File: config.mk
export PLATFORM = ihp-sg13g2
export DESIGN_NAME = seg7_scan_driver
export DESIGN_NICKNAME = d
export VERILOG_FILES = /design/src/rtl/seg7_scan_driver_pkg.sv /design/src/rtl/seg7_hex_decode.sv /design/src/rtl/seg7_scan_driver.sv
export SDC_FILE = /design/constraint.sdc
export NUM_CORES = 1
export LEC_CHECK = 0
export ABC_AREA = 1
export BUFFER_PORTS_ARGS = -buffer_cell sg13g2_buf_4
export CAP_MARGIN = 10
export CORE_MARGIN = 20
export CORE_UTILIZATION = 59
export DETAILED_ROUTE_END_ITERATION = 10
export PLACE_DENSITY_LB_ADDON = 0.08
export SLEW_MARGIN = 15
export SYNTH_ARGS = -nofsm -noshare
export SYNTH_HDL_FRONTEND = slang
export SYNTH_SLANG_ARGS = --single-unit
export TNS_END_PERCENT = 5
File: constraint.sdc
create_clock -name clk -period 3.4 [get_ports clk]
set_input_delay 0 -clock clk [delete_from_list [all_inputs] [get_ports clk]]
set_output_delay 0 -clock clk [all_outputs]
set_load 0.1 [all_outputs]
File: src/rtl/seg7_scan_driver_pkg.sv
// Shared 7-segment definitions: active-low {g,f,e,d,c,b,a} glyph patterns and the hex decoder function.
package seg7_scan_driver_pkg;

    localparam logic [6:0] SEG_0   = 7'h40;
    localparam logic [6:0] SEG_1   = 7'h79;
    localparam logic [6:0] SEG_2   = 7'h24;
    localparam logic [6:0] SEG_3   = 7'h30;
    localparam logic [6:0] SEG_4   = 7'h19;
    localparam logic [6:0] SEG_5   = 7'h12;
    localparam logic [6:0] SEG_6   = 7'h02;
    localparam logic [6:0] SEG_7   = 7'h78;
    localparam logic [6:0] SEG_8   = 7'h00;
    localparam logic [6:0] SEG_9   = 7'h10;
    localparam logic [6:0] SEG_A   = 7'h08;
    localparam logic [6:0] SEG_B   = 7'h03;
    localparam logic [6:0] SEG_C   = 7'h46;
    localparam logic [6:0] SEG_D   = 7'h21;
    localparam logic [6:0] SEG_E   = 7'h06;
    localparam logic [6:0] SEG_F   = 7'h0E;
    localparam logic [6:0] SEG_OFF = 7'h7F;

    function automatic logic [6:0] hex_to_seg(input logic [3:0] nib);
        logic [6:0] pat;
        case (nib)
            4'h0: pat = SEG_0;
            4'h1: pat = SEG_1;
            4'h2: pat = SEG_2;
            4'h3: pat = SEG_3;
            4'h4: pat = SEG_4;
            4'h5: pat = SEG_5;
            4'h6: pat = SEG_6;
            4'h7: pat = SEG_7;
            4'h8: pat = SEG_8;
            4'h9: pat = SEG_9;
            4'hA: pat = SEG_A;
            4'hB: pat = SEG_B;
            4'hC: pat = SEG_C;
            4'hD: pat = SEG_D;
            4'hE: pat = SEG_E;
            default: pat = SEG_F;
        endcase
        return pat;
    endfunction

endpackage

File: src/rtl/seg7_hex_decode.sv
// Combinational hex nibble to active-low 7-segment pattern.
module seg7_hex_decode
    import seg7_scan_driver_pkg::*;
(
    input  logic [3:0] nibble,
    output logic [6:0] seg
);

    always_comb seg = hex_to_seg(nibble);

endmodule

File: src/rtl/seg7_scan_driver.sv
// Multiplexed common-anode hex display driver with frame-aligned word updates.
// Optional leading-zero blanking when SEG7_LZ_BLANK_EN is defined.
module seg7_scan_driver
    import seg7_scan_driver_pkg::*;
#(
    parameter int unsigned DIGITS         = 4,
    parameter int unsigned CLKS_PER_DIGIT = 100000,
    parameter int unsigned BLANK_CYCLES   = 16
) (
    input  logic                  clk,
    input  logic                  RESET_N,
    input  logic                  load,
    input  logic [4*DIGITS-1:0]   value_in,
    input  logic [DIGITS-1:0]     dp_in,
    input  logic [DIGITS-1:0]     en_in,
    output logic [DIGITS-1:0]     an,
    output logic [6:0]            seg,
    output logic                  dp,
    output logic                  frame_pulse
);

    localparam int unsigned CW = (CLKS_PER_DIGIT > 1) ? $clog2(CLKS_PER_DIGIT) : 1;
    localparam int unsigned IW = (DIGITS > 1) ? $clog2(DIGITS) : 1;
    localparam logic [CW-1:0] CNT_LAST  = CW'(CLKS_PER_DIGIT - 1);
    localparam logic [CW-1:0] CNT_BLANK = CW'(BLANK_CYCLES);
    localparam logic [IW-1:0] IDX_LAST  = IW'(DIGITS - 1);

    logic [CW-1:0]       cnt;
    logic [IW-1:0]       idx;
    logic                slot_end, boundary;

    logic [4*DIGITS-1:0] pend_val, sh_val, nxt_val;
    logic [DIGITS-1:0]   pend_dp, sh_dp, nxt_dp;
    logic [DIGITS-1:0]   pend_en, sh_en, nxt_en;
    logic                pend_valid;

    logic [DIGITS-1:0]   lz_dark;
    logic [DIGITS-1:0]   an_next;
    logic [3:0]          cur_nib;
    logic [6:0]          cur_seg;

    assign slot_end = (cnt == CNT_LAST);
    assign boundary = slot_end && (idx == IDX_LAST);

    // A load on the boundary edge wins over any pending word so the new frame shows it.
    always_comb begin
        nxt_val = sh_val;
        nxt_dp  = sh_dp;
        nxt_en  = sh_en;
        if (boundary) begin
            if (load) begin
                nxt_val = value_in;
                nxt_dp  = dp_in;
                nxt_en  = en_in;
            end else if (pend_valid) begin
                nxt_val = pend_val;
                nxt_dp  = pend_dp;
                nxt_en  = pend_en;
            end
        end
    end

`ifdef SEG7_LZ_BLANK_EN
    logic [DIGITS-1:0] lz_next;
    logic              all_zero;

    // Mask is taken from the word committed at the boundary, so it tracks the shadow exactly.
    always_comb begin
        lz_next  = '0;
        all_zero = 1'b1;
        for (int unsigned i = 0; i < DIGITS - 1; i++) begin
            all_zero = all_zero && (nxt_val[4*(DIGITS-1-i) +: 4] == 4'h0);
            lz_next[DIGITS-1-i] = all_zero && !nxt_dp[DIGITS-1-i];
        end
    end

    always_ff @(posedge clk or negedge RESET_N) begin
        if (!RESET_N)
            lz_dark <= '0;
        else if (boundary)
            lz_dark <= lz_next;
    end
`else
    assign lz_dark = '0;
`endif

    assign cur_nib = sh_val[idx*4 +: 4];

    seg7_hex_decode u_decode (
        .nibble (cur_nib),
        .seg    (cur_seg)
    );

    always_comb begin
        an_next = '1;
        if (cnt >= CNT_BLANK && sh_en[idx] && !lz_dark[idx])
            an_next[idx] = 1'b0;
    end

    always_ff @(posedge clk or negedge RESET_N) begin
        if (!RESET_N) begin
            cnt         <= '0;
            idx         <= '0;
            pend_val    <= '0;
            pend_dp     <= '0;
            pend_en     <= '0;
            pend_valid  <= 1'b0;
            sh_val      <= '0;
            sh_dp       <= '0;
            sh_en       <= '0;
            an          <= '1;
            seg         <= SEG_OFF;
            dp          <= 1'b1;
            frame_pulse <= 1'b0;
        end else begin
            cnt <= slot_end ? '0 : cnt + 1'b1;
            if (slot_end)
                idx <= (idx == IDX_LAST) ? '0 : idx + 1'b1;

            sh_val <= nxt_val;
            sh_dp  <= nxt_dp;
            sh_en  <= nxt_en;

            if (boundary) begin
                pend_valid <= 1'b0;
            end else if (load) begin
                pend_val   <= value_in;
                pend_dp    <= dp_in;
                pend_en    <= en_in;
                pend_valid <= 1'b1;
            end

            an          <= an_next;
            seg         <= cur_seg;
            dp          <= ~sh_dp[idx];
            frame_pulse <= boundary;
        end
    end

endmodule
==> results.txt, run 1 <==
----------------------------------------------------
[Yosys]
  Post-Synthesis Cells ... 371
  Share of synthesized area occupied by flip-flops and latches ... 0.598
  Seq cells post-synth ... 81
  Syn_area_per_cell ... 17.9 sq um
  Most numerous cell types in the synthesized netlist ... dfrbpq_1, a21oi_1, nor2_1, inv_1, nor2b_1
  Net count of the mapped netlist ... 398
  Most frequently used flop master after synthesis ... dfrbpq_1
  Number of warnings issued by yosys ... 1
  Post-synthesis cell type with the largest combined area ... dfrbpq_1
  Library cell with the highest instance count after synthesis ... dfrbpq_1
  Unique masters post-synth ... 24
  Leading post-synthesis cells by cell area ... dfrbpq_1, a21oi_1, mux2_1, nor2_1, nor2b_1
  Netlist Area Pre-Place ... 6640 sq um
  Fraction of post-synthesis cell area in the top cell type by area ... 0.598

[Global routing]
  Number of antenna violations at the first check in global routing ... 0
  Largest net degree at the start of global routing ... 17
  Wire length of the first global-routing pass ... 16,800 microns
  Vias in the first global route ... 2,896
  All-Layer GR Usage ... 0.0683
  Remaining global-route overflow ... 0

[Power]
  Power density of the placed cells ... 259 nW/um^2
  Share of total power in combinational logic ... 0.079
  Relative contribution of the clock network to total power ... 0.291
  Switching Power ... 348 uW
  P_int ... 1.77 mW
  Switching Fraction ... 0.164
  Leakage power ... 226 nW
  IR Drop Worst-Case VDD ... 2.10 mV
  Share of power burned in registers ... 0.630

[Route]
  DR iter-0 viols ... 110
  Overall routed net length ... 10,100 microns
  Via count ... 2,723
  Post-DR vias/cell ... 5.64
  Count of antenna-violating nets left after detailed routing ... 0
  Metal4 Routed Length ... 125 microns
  Total DRC errors in the routed layout ... 0
  Length of the first detailed-routing pass in iterations ... 4
  Routed wirelength normalized by instance count ... 20.9 microns
  Amount of wire on Metal3 after detailed routing ... 4390 microns
  WL Metal2 ... 5560 microns

[Die]
  Floorplan core area ... 10,800 sq um
  Height of the die ... 146 microns
  Effective utilization at floorplan ... 0.616
  Die Span X ... 146 microns
  Die ar. ... 21,300 sq um
  I/O pin cnt ... 40
  FP Rows ... 27
  Number of tap cells added at floorplan ... 0

[Finish]
  Area growth, synth to finish ... 23.6%
  Filler Cells Inserted ... 435
  Fraction of layout instances using a drive strength above 1 ... 0.126
  Antenna fix cells ... 0
  Number of nets at the end of the flow ... 497
  Total area of multi-input combinational cells ... 2340 sq um
  Reg area ... 3970 sq um

[Place]
  Detail Placement HPWL ... 7520 microns
  Placer congestion estimate ... 0.492
  Input/output buffers ... 39

[Worst setup path]
  List of cells traversed by the critical path ... nand2_2, nor3_2, nand2_1, inv_1, nand2_1, nor2_1, inv_1, a21oi_1, buf_1, buf_1, buf_1, nor2_1, a21oi_1
  Largest incremental delay on the critical path ... 210 ps
  Most used cell, CP ... buf_1
  Worst Path Class, Setup ... register to register
  Largest fanout on the critical path ... 8
  Critical Path AT ... 2230 ps
  Critical path startpoint category ... register
  Highest-delay cell along the critical path ... dfrbpq_1
  WP data required ... 3610 ps
  Crit path buf inv count ... 5
  Largest delay contributor family on the critical path ... buffers and inverters
  CP endpoint kind ... register

[STA]
  Max Freq ... 0.496 GHz
  Pins over their slew limit ... 0
  Rel. slew slack ... 0.860
  RSZ-0062 raised after global routing ... no
  Hold Violations, Final ... 0
  Clock skew ... 5.25 ps
  Max-fanout violation count ... 1
  Total setup violations reported at the end of the flow ... 0
  Post-layout minimum cycle time ... 2010 ps
  Hold slack final ... 237 ps
  Transition time at the pin with the least slew margin ... 351 ps
  Period utilization ... 0.593
  Setup total negative slack ... 0 ps

[Status]
  Failing checks ... fanout limit
  Run status ... complete, but fails checks

[Run]
  Max-cap viol count ... 0

[Clock tree]
  H-tree depth ... 4
  Maximum clock path buffer count ... 2
  Clock-pin slew on the worst setup and hold paths ... 30 ps
  Post-CTS setup buffer count ... 0
  Cts bufs inserted ... 17
  Num Clock Sinks ... 81
  Clock latency reported for the late side of the worst-skew pair ... 340 ps
  TritonCTS clock tree ... done
  Master cell of the clock root buffer ... buf_4

[Min path]
  Worst hold-check path type ... primary input to async pin

----------------------------------------------------
## worst paths after layout
path / startpoint / endpoint / slack [ps] / depth (start not counted)
max reg2reg: cnt[0]$_DFF_PN0_ / sh_val[4]$_DFFE_PN0P_ / 1390 / 13
min in group clk: value_in[8] / pend_val[8]$_DFFE_PN0P_ / 240 / 3
max in group asynchronous: RESET_N / cnt[3]$_DFF_PN0_ / 2230 / 6
min reg2reg: cnt[2]$_DFF_PN0_ / cnt[2]$_DFF_PN0_ / 280 / 1
min: RESET_N / pend_val[10]$_DFFE_PN0P_ / 240 / 2
max: cnt[0]$_DFF_PN0_ / sh_val[4]$_DFFE_PN0P_ / 1390 / 13
## sequential cells by signal (all words and copies together), names as in the netlist
signal / flops
cnt: 17
sh_val: 16
idx: 2
an: 4
sh_en: 4
sh_dp: 4
dp: 1
pend_val: 16
frame_pulse: 1
seg: 7
pend_en: 4
pend_valid: 1
pend_dp: 4
## logic make-up after synthesis
family	after synthesis	share of synthesized area
and+or+nand+nor	132	0.169
DFF	81	0.598
AOI/OAI and AO/OA	71	0.101
buffers and inverters	55	0.0503
muxes	24	0.0656
xor gates and xnor gates	8	0.0175
## area by class of cell
| cell class | instances | area share |
|---|---|---|
| Sequential cell | 81 | 0.484 |
| Multi-Input combinational cell | 235 | 0.285 |
| Timing Repair Buffer | 94 | 0.146 |
| Clock buffer | 17 | 0.0478 |
| Inverter | 41 | 0.0272 |
| Clock inverter | 15 | 0.00995 |
## cell usage in the layout, fill, tap and decap left out, types with 23 or more instances in the layout
master | synthesis | routed
mux2_1 | 24 | 24
inv_1 | 41 | 56
buf_4 | 0 | 40
nor2b_1 | 27 | 27
dfrbpq_1 | 81 | 81
nor2_1 | 52 | 52
a21oi_1 | 55 | 55
nand2_1 | 23 | 23
dlygate4sd3_1 | 0 | 26
buf_1 | 9 | 29
## metal layers
metal / part of all wire / vias to the layer above / global-route usage
Metal5: 0 / - / 0
Metal2: 0.55 / 1206 / 0.177
Metal4: 0.012 / 0 / 0.000647
Metal3: 0.44 / 19 / 0.104
Metal1: - / 1498 / -
## stage by stage
stage / utilization / std cells / setup WS (ps) / cell area (sq um) / power [mW]
2_1_floorplan: - / 371 / 1970 / 6640 / 1.44
3_3_place_gp: 0.678 / 425 / 1540 / 7310 / 1.50
3_5_place_dp: 0.678 / 425 / 1420 / 7310 / 1.50
4_1_cts: 0.761 / 483 / 1410 / 8200 / 2.14
5_1_grt: 0.761 / 483 / 1160 / 8200 / 2.18
6_report: 0.761 / 483 / 1390 / 8200 / 2.12
## power groups by stage
stage / registers, mW / clock network (mW) / logic, mW
global route: 1.34 / 0.661 / 0.182
CTS: 1.34 / 0.630 / 0.169
detailed placement: 1.35 / 0 / 0.149
floorplan: 1.35 / 0 / 0.0939
global placement: 1.35 / 0 / 0.147
finish: 1.34 / 0.617 / 0.169
## what timing repair did
action,4_1_cts,5_1_grt
gates resized for setup,0,0
hold endpoints to repair,53,0
hold buffers,26,0
endpoints found under the setup margin,0,0
No activity file was read; power rests on OpenSTA's default activity.
==> inputs of run 2 (changes only) <==
--- a/config.mk
+++ b/config.mk
@@ -9,7 +9,7 @@
 export BUFFER_PORTS_ARGS = -buffer_cell sg13g2_buf_4
 export CAP_MARGIN = 10
 export CORE_MARGIN = 20
-export CORE_UTILIZATION = 59
+export CORE_UTILIZATION = 58
 export DETAILED_ROUTE_END_ITERATION = 10
 export PLACE_DENSITY_LB_ADDON = 0.08
 export SLEW_MARGIN = 15
==> constraint.sdc (replaced) <==
create_clock -name clk -period 2.09 [get_ports clk]
set_input_delay 0 -clock clk [delete_from_list [all_inputs] [get_ports clk]]
set_output_delay 0 -clock clk [all_outputs]
set_load 0.1 [all_outputs]
==> run 2 against run 1 <==
The run still ends with fanout limit unresolved. First-iteration DRC count rose by 38%. Design area rose by 0.77%. Power is 63% higher. Die area increased by 1.2%. Setup slack worse by 960 ps. Via count up 3.4%. Sequential power up 63%. Count of clock-buffer cells in the layout is the same. Combinational power grew 66%. Largest cell class unchanged. Largest power group unchanged. Highest routed layer unchanged.
==> results.txt, run 2 (synthesis gave the netlist of run 1 again) <==
----------------------------------------------------
[Status]
  Run status ... complete, but fails checks
  Failing checks ... fanout limit

[Finish]
  Commonest cells after routing, fill and taps aside ... dfrbpq_1, inv_1, a21oi_1
  Leading registers by flop count ... cnt (17), pend_val (16), sh_val (16)
  Fraction of layout instances using a drive strength above 1 ... 0.129 (+0.00280)
  Area growth, synth to finish ... 24.5%
  Leading cell type in the layout, fill and taps excluded ... dfrbpq_1
  Register with the most flip-flops ... cnt
  Number of nets at the end of the flow ... 502 (+1.0%)
  Largest register FFs ... 17 (unchanged)
  Final Non-Filler Cells ... 488 (+1.0%)
  Antenna fix cells ... 0 (unchanged)

[STA]
  Setup total negative slack ... 0 ps (unchanged)
  Post-layout minimum cycle time ... 1660 ps (-350 ps)
  Hold Violations, Final ... 0 (unchanged)
  Period utilization ... 0.796 (+0.204)
  RSZ-0062 raised after global routing ... no
  Hold slack final ... 236 ps (-0.962 ps)
  Total setup violations reported at the end of the flow ... 0 (unchanged)
  Max-fanout violation count ... 1 (unchanged)
  Transition time at the pin with the least slew margin ... 385 ps (+34.8 ps)
  Max Freq ... 0.601 GHz (+21%)
  Clock skew ... 11.2 ps (+5.96 ps)
  Rel. slew slack ... 0.846 (-0.0139)
  Pins over their slew limit ... 0 (unchanged)

[Clock tree]
  Cts bufs inserted ... 17 (unchanged)
  Master cell of the clock root buffer ... buf_4
  Clock-pin slew on the worst setup and hold paths ... 30 ps (about the same)
  TritonCTS clock tree ... done
  Num Clock Sinks ... 81 (unchanged)
  H-tree depth ... 4 (unchanged)
  Post-CTS setup buffer count ... 0 (unchanged)
  Clock latency reported for the late side of the worst-skew pair ... 340 ps (about the same)
  Maximum clock path buffer count ... 2 (unchanged)

[Power]
  Total power ... 3.47 mW (+63%)
  IR Drop Worst-Case VDD ... 3.86 mV (+84%)
  Power density of the placed cells ... 419 nW/um^2 (+62%)
  Leakage power ... 230 nW (+1.9%)

[Worst setup path]
  WP data required ... 2300 ps (-1310 ps)
  Largest fanout on the critical path ... 8 (unchanged)
  Critical path startpoint category ... register
  Worst Path Class, Setup ... register to register
  Critical Path AT ... 1880 ps (-350 ps)
  CP endpoint kind ... register

[Route]
  Routed wirelength normalized by instance count ... 21.2 microns (+1.6%)
  Total DRC errors in the routed layout ... 0 (unchanged)
  Post-DR vias/cell ... 5.77 (+2.4%)
  DR iter-0 viols ... 152 (+38%)
  Length of the first detailed-routing pass in iterations ... 4 (unchanged)
  Count of antenna-violating nets left after detailed routing ... 0 (unchanged)
  Overall routed net length ... 10,400 microns (+2.7%)
  Via count ... 2,816 (+3.4%)

[Run]
  Max-cap viol count ... 0 (unchanged)

[Die]
  FP Rows ... 27 (unchanged)
  Die Span X ... 147 microns (+0.62%)
  I/O pin cnt ... 40 (unchanged)
  Floorplan core area ... 10,900 sq um (+0.91%)
  Effective utilization at floorplan ... 0.611 (-0.00555)
  Die ar. ... 21,600 sq um (+1.2%)
  Height of the die ... 147 microns (+0.62%)
  Number of tap cells added at floorplan ... 0 (unchanged)

[Global routing]
  All-Layer GR Usage ... 0.0706 (+0.00229)
  Largest net degree at the start of global routing ... 17 (unchanged)
  Remaining global-route overflow ... 0 (unchanged)
  Number of antenna violations at the first check in global routing ... 0 (unchanged)
  Wire length of the first global-routing pass ... 17,400 microns (+3.2%)
  Vias in the first global route ... 2,869 (-0.93%)

[Min path]
  Worst hold-check path type ... primary input to register

[Place]
  Placer congestion estimate ... 0.483 (-1.7%)
  Input/output buffers ... 39 (unchanged)
  Post-placement cell count ... 428 (+0.71%)
  Detail Placement HPWL ... 7670 microns (+2.0%)

----------------------------------------------------
## run 2: changes by cell type in the layout (fill, tap and decap cells not counted), sizes merged
cell,delta
dlygate4sd3,+2
buf,+3
## run 2: final cells by class
class | count | area [sq um]
Clock buffer | 17 | 392
Clock inverter | 15 | 81.6
Fill cell | 435 | 2610
Inverter | 41 | 223
Multi-Input combinational cell | 235 | 2340
Sequential cell | 81 | 3970
Timing Repair Buffer | 99 | 1260
## run 2: worst max-delay path: stages (launching register included)
cell and delay [ps]:
dfrbpq_1 220, nor4_1 210, and3_1 170, nand2_1 70, nor2_1 90, inv_1 60, a21oi_1 220, buf_1 190
buf_1 170, nor2_1 60, a21oi_1 60
## run 2: repair_timing
item / CTS / global route
hold buffers: 28 / 0
gates resized for setup: 0 / 0
hold endpoints to repair: 51 / 0
## run 2: path summary, 6_finish.rpt
path	depth (start not counted)	startpoint	to	slack [ps]
setup / recovery	10	cnt[14]$_DFF_PN0_	sh_dp[0]$_DFFE_PN0P_	430
hold / removal	3	dp_in[3]	pend_dp[3]$_DFFE_PN0P_	240
setup reg to reg	10	cnt[14]$_DFF_PN0_	sh_dp[0]$_DFFE_PN0P_	430
hold reg to reg	1	cnt[2]$_DFF_PN0_	cnt[2]$_DFF_PN0_	280
max in group asynchronous	5	RESET_N	cnt[6]$_DFF_PN0_	1160
min in group asynchronous	2	RESET_N	pend_val[11]$_DFFE_PN0P_	250
## run 2: per-layer routing
layer,wire length [microns],up-vias,track usage
Metal2,5590,1252,0.181
Metal1,-,1521,-
Metal3,4530,43,0.109
Metal5,0,-,0
Metal4,230,0,0
## run 2: through the flow
stage	area, sq um	utilization	setup WS [ps]
final	8270	0.760	425
after global routing	8270	0.760	240
after CTS	8270	0.760	424
after detailed placement	7340	0.675	458
after global placement	7340	0.675	538
after floorplan	6640	-	663
## run 2: power breakdown
group,switching (mW),internal (mW)
Clock,0.412,0.599
Sequential,0.0226,2.15
Combinational,0.140,0.140
Total,0.574,2.89
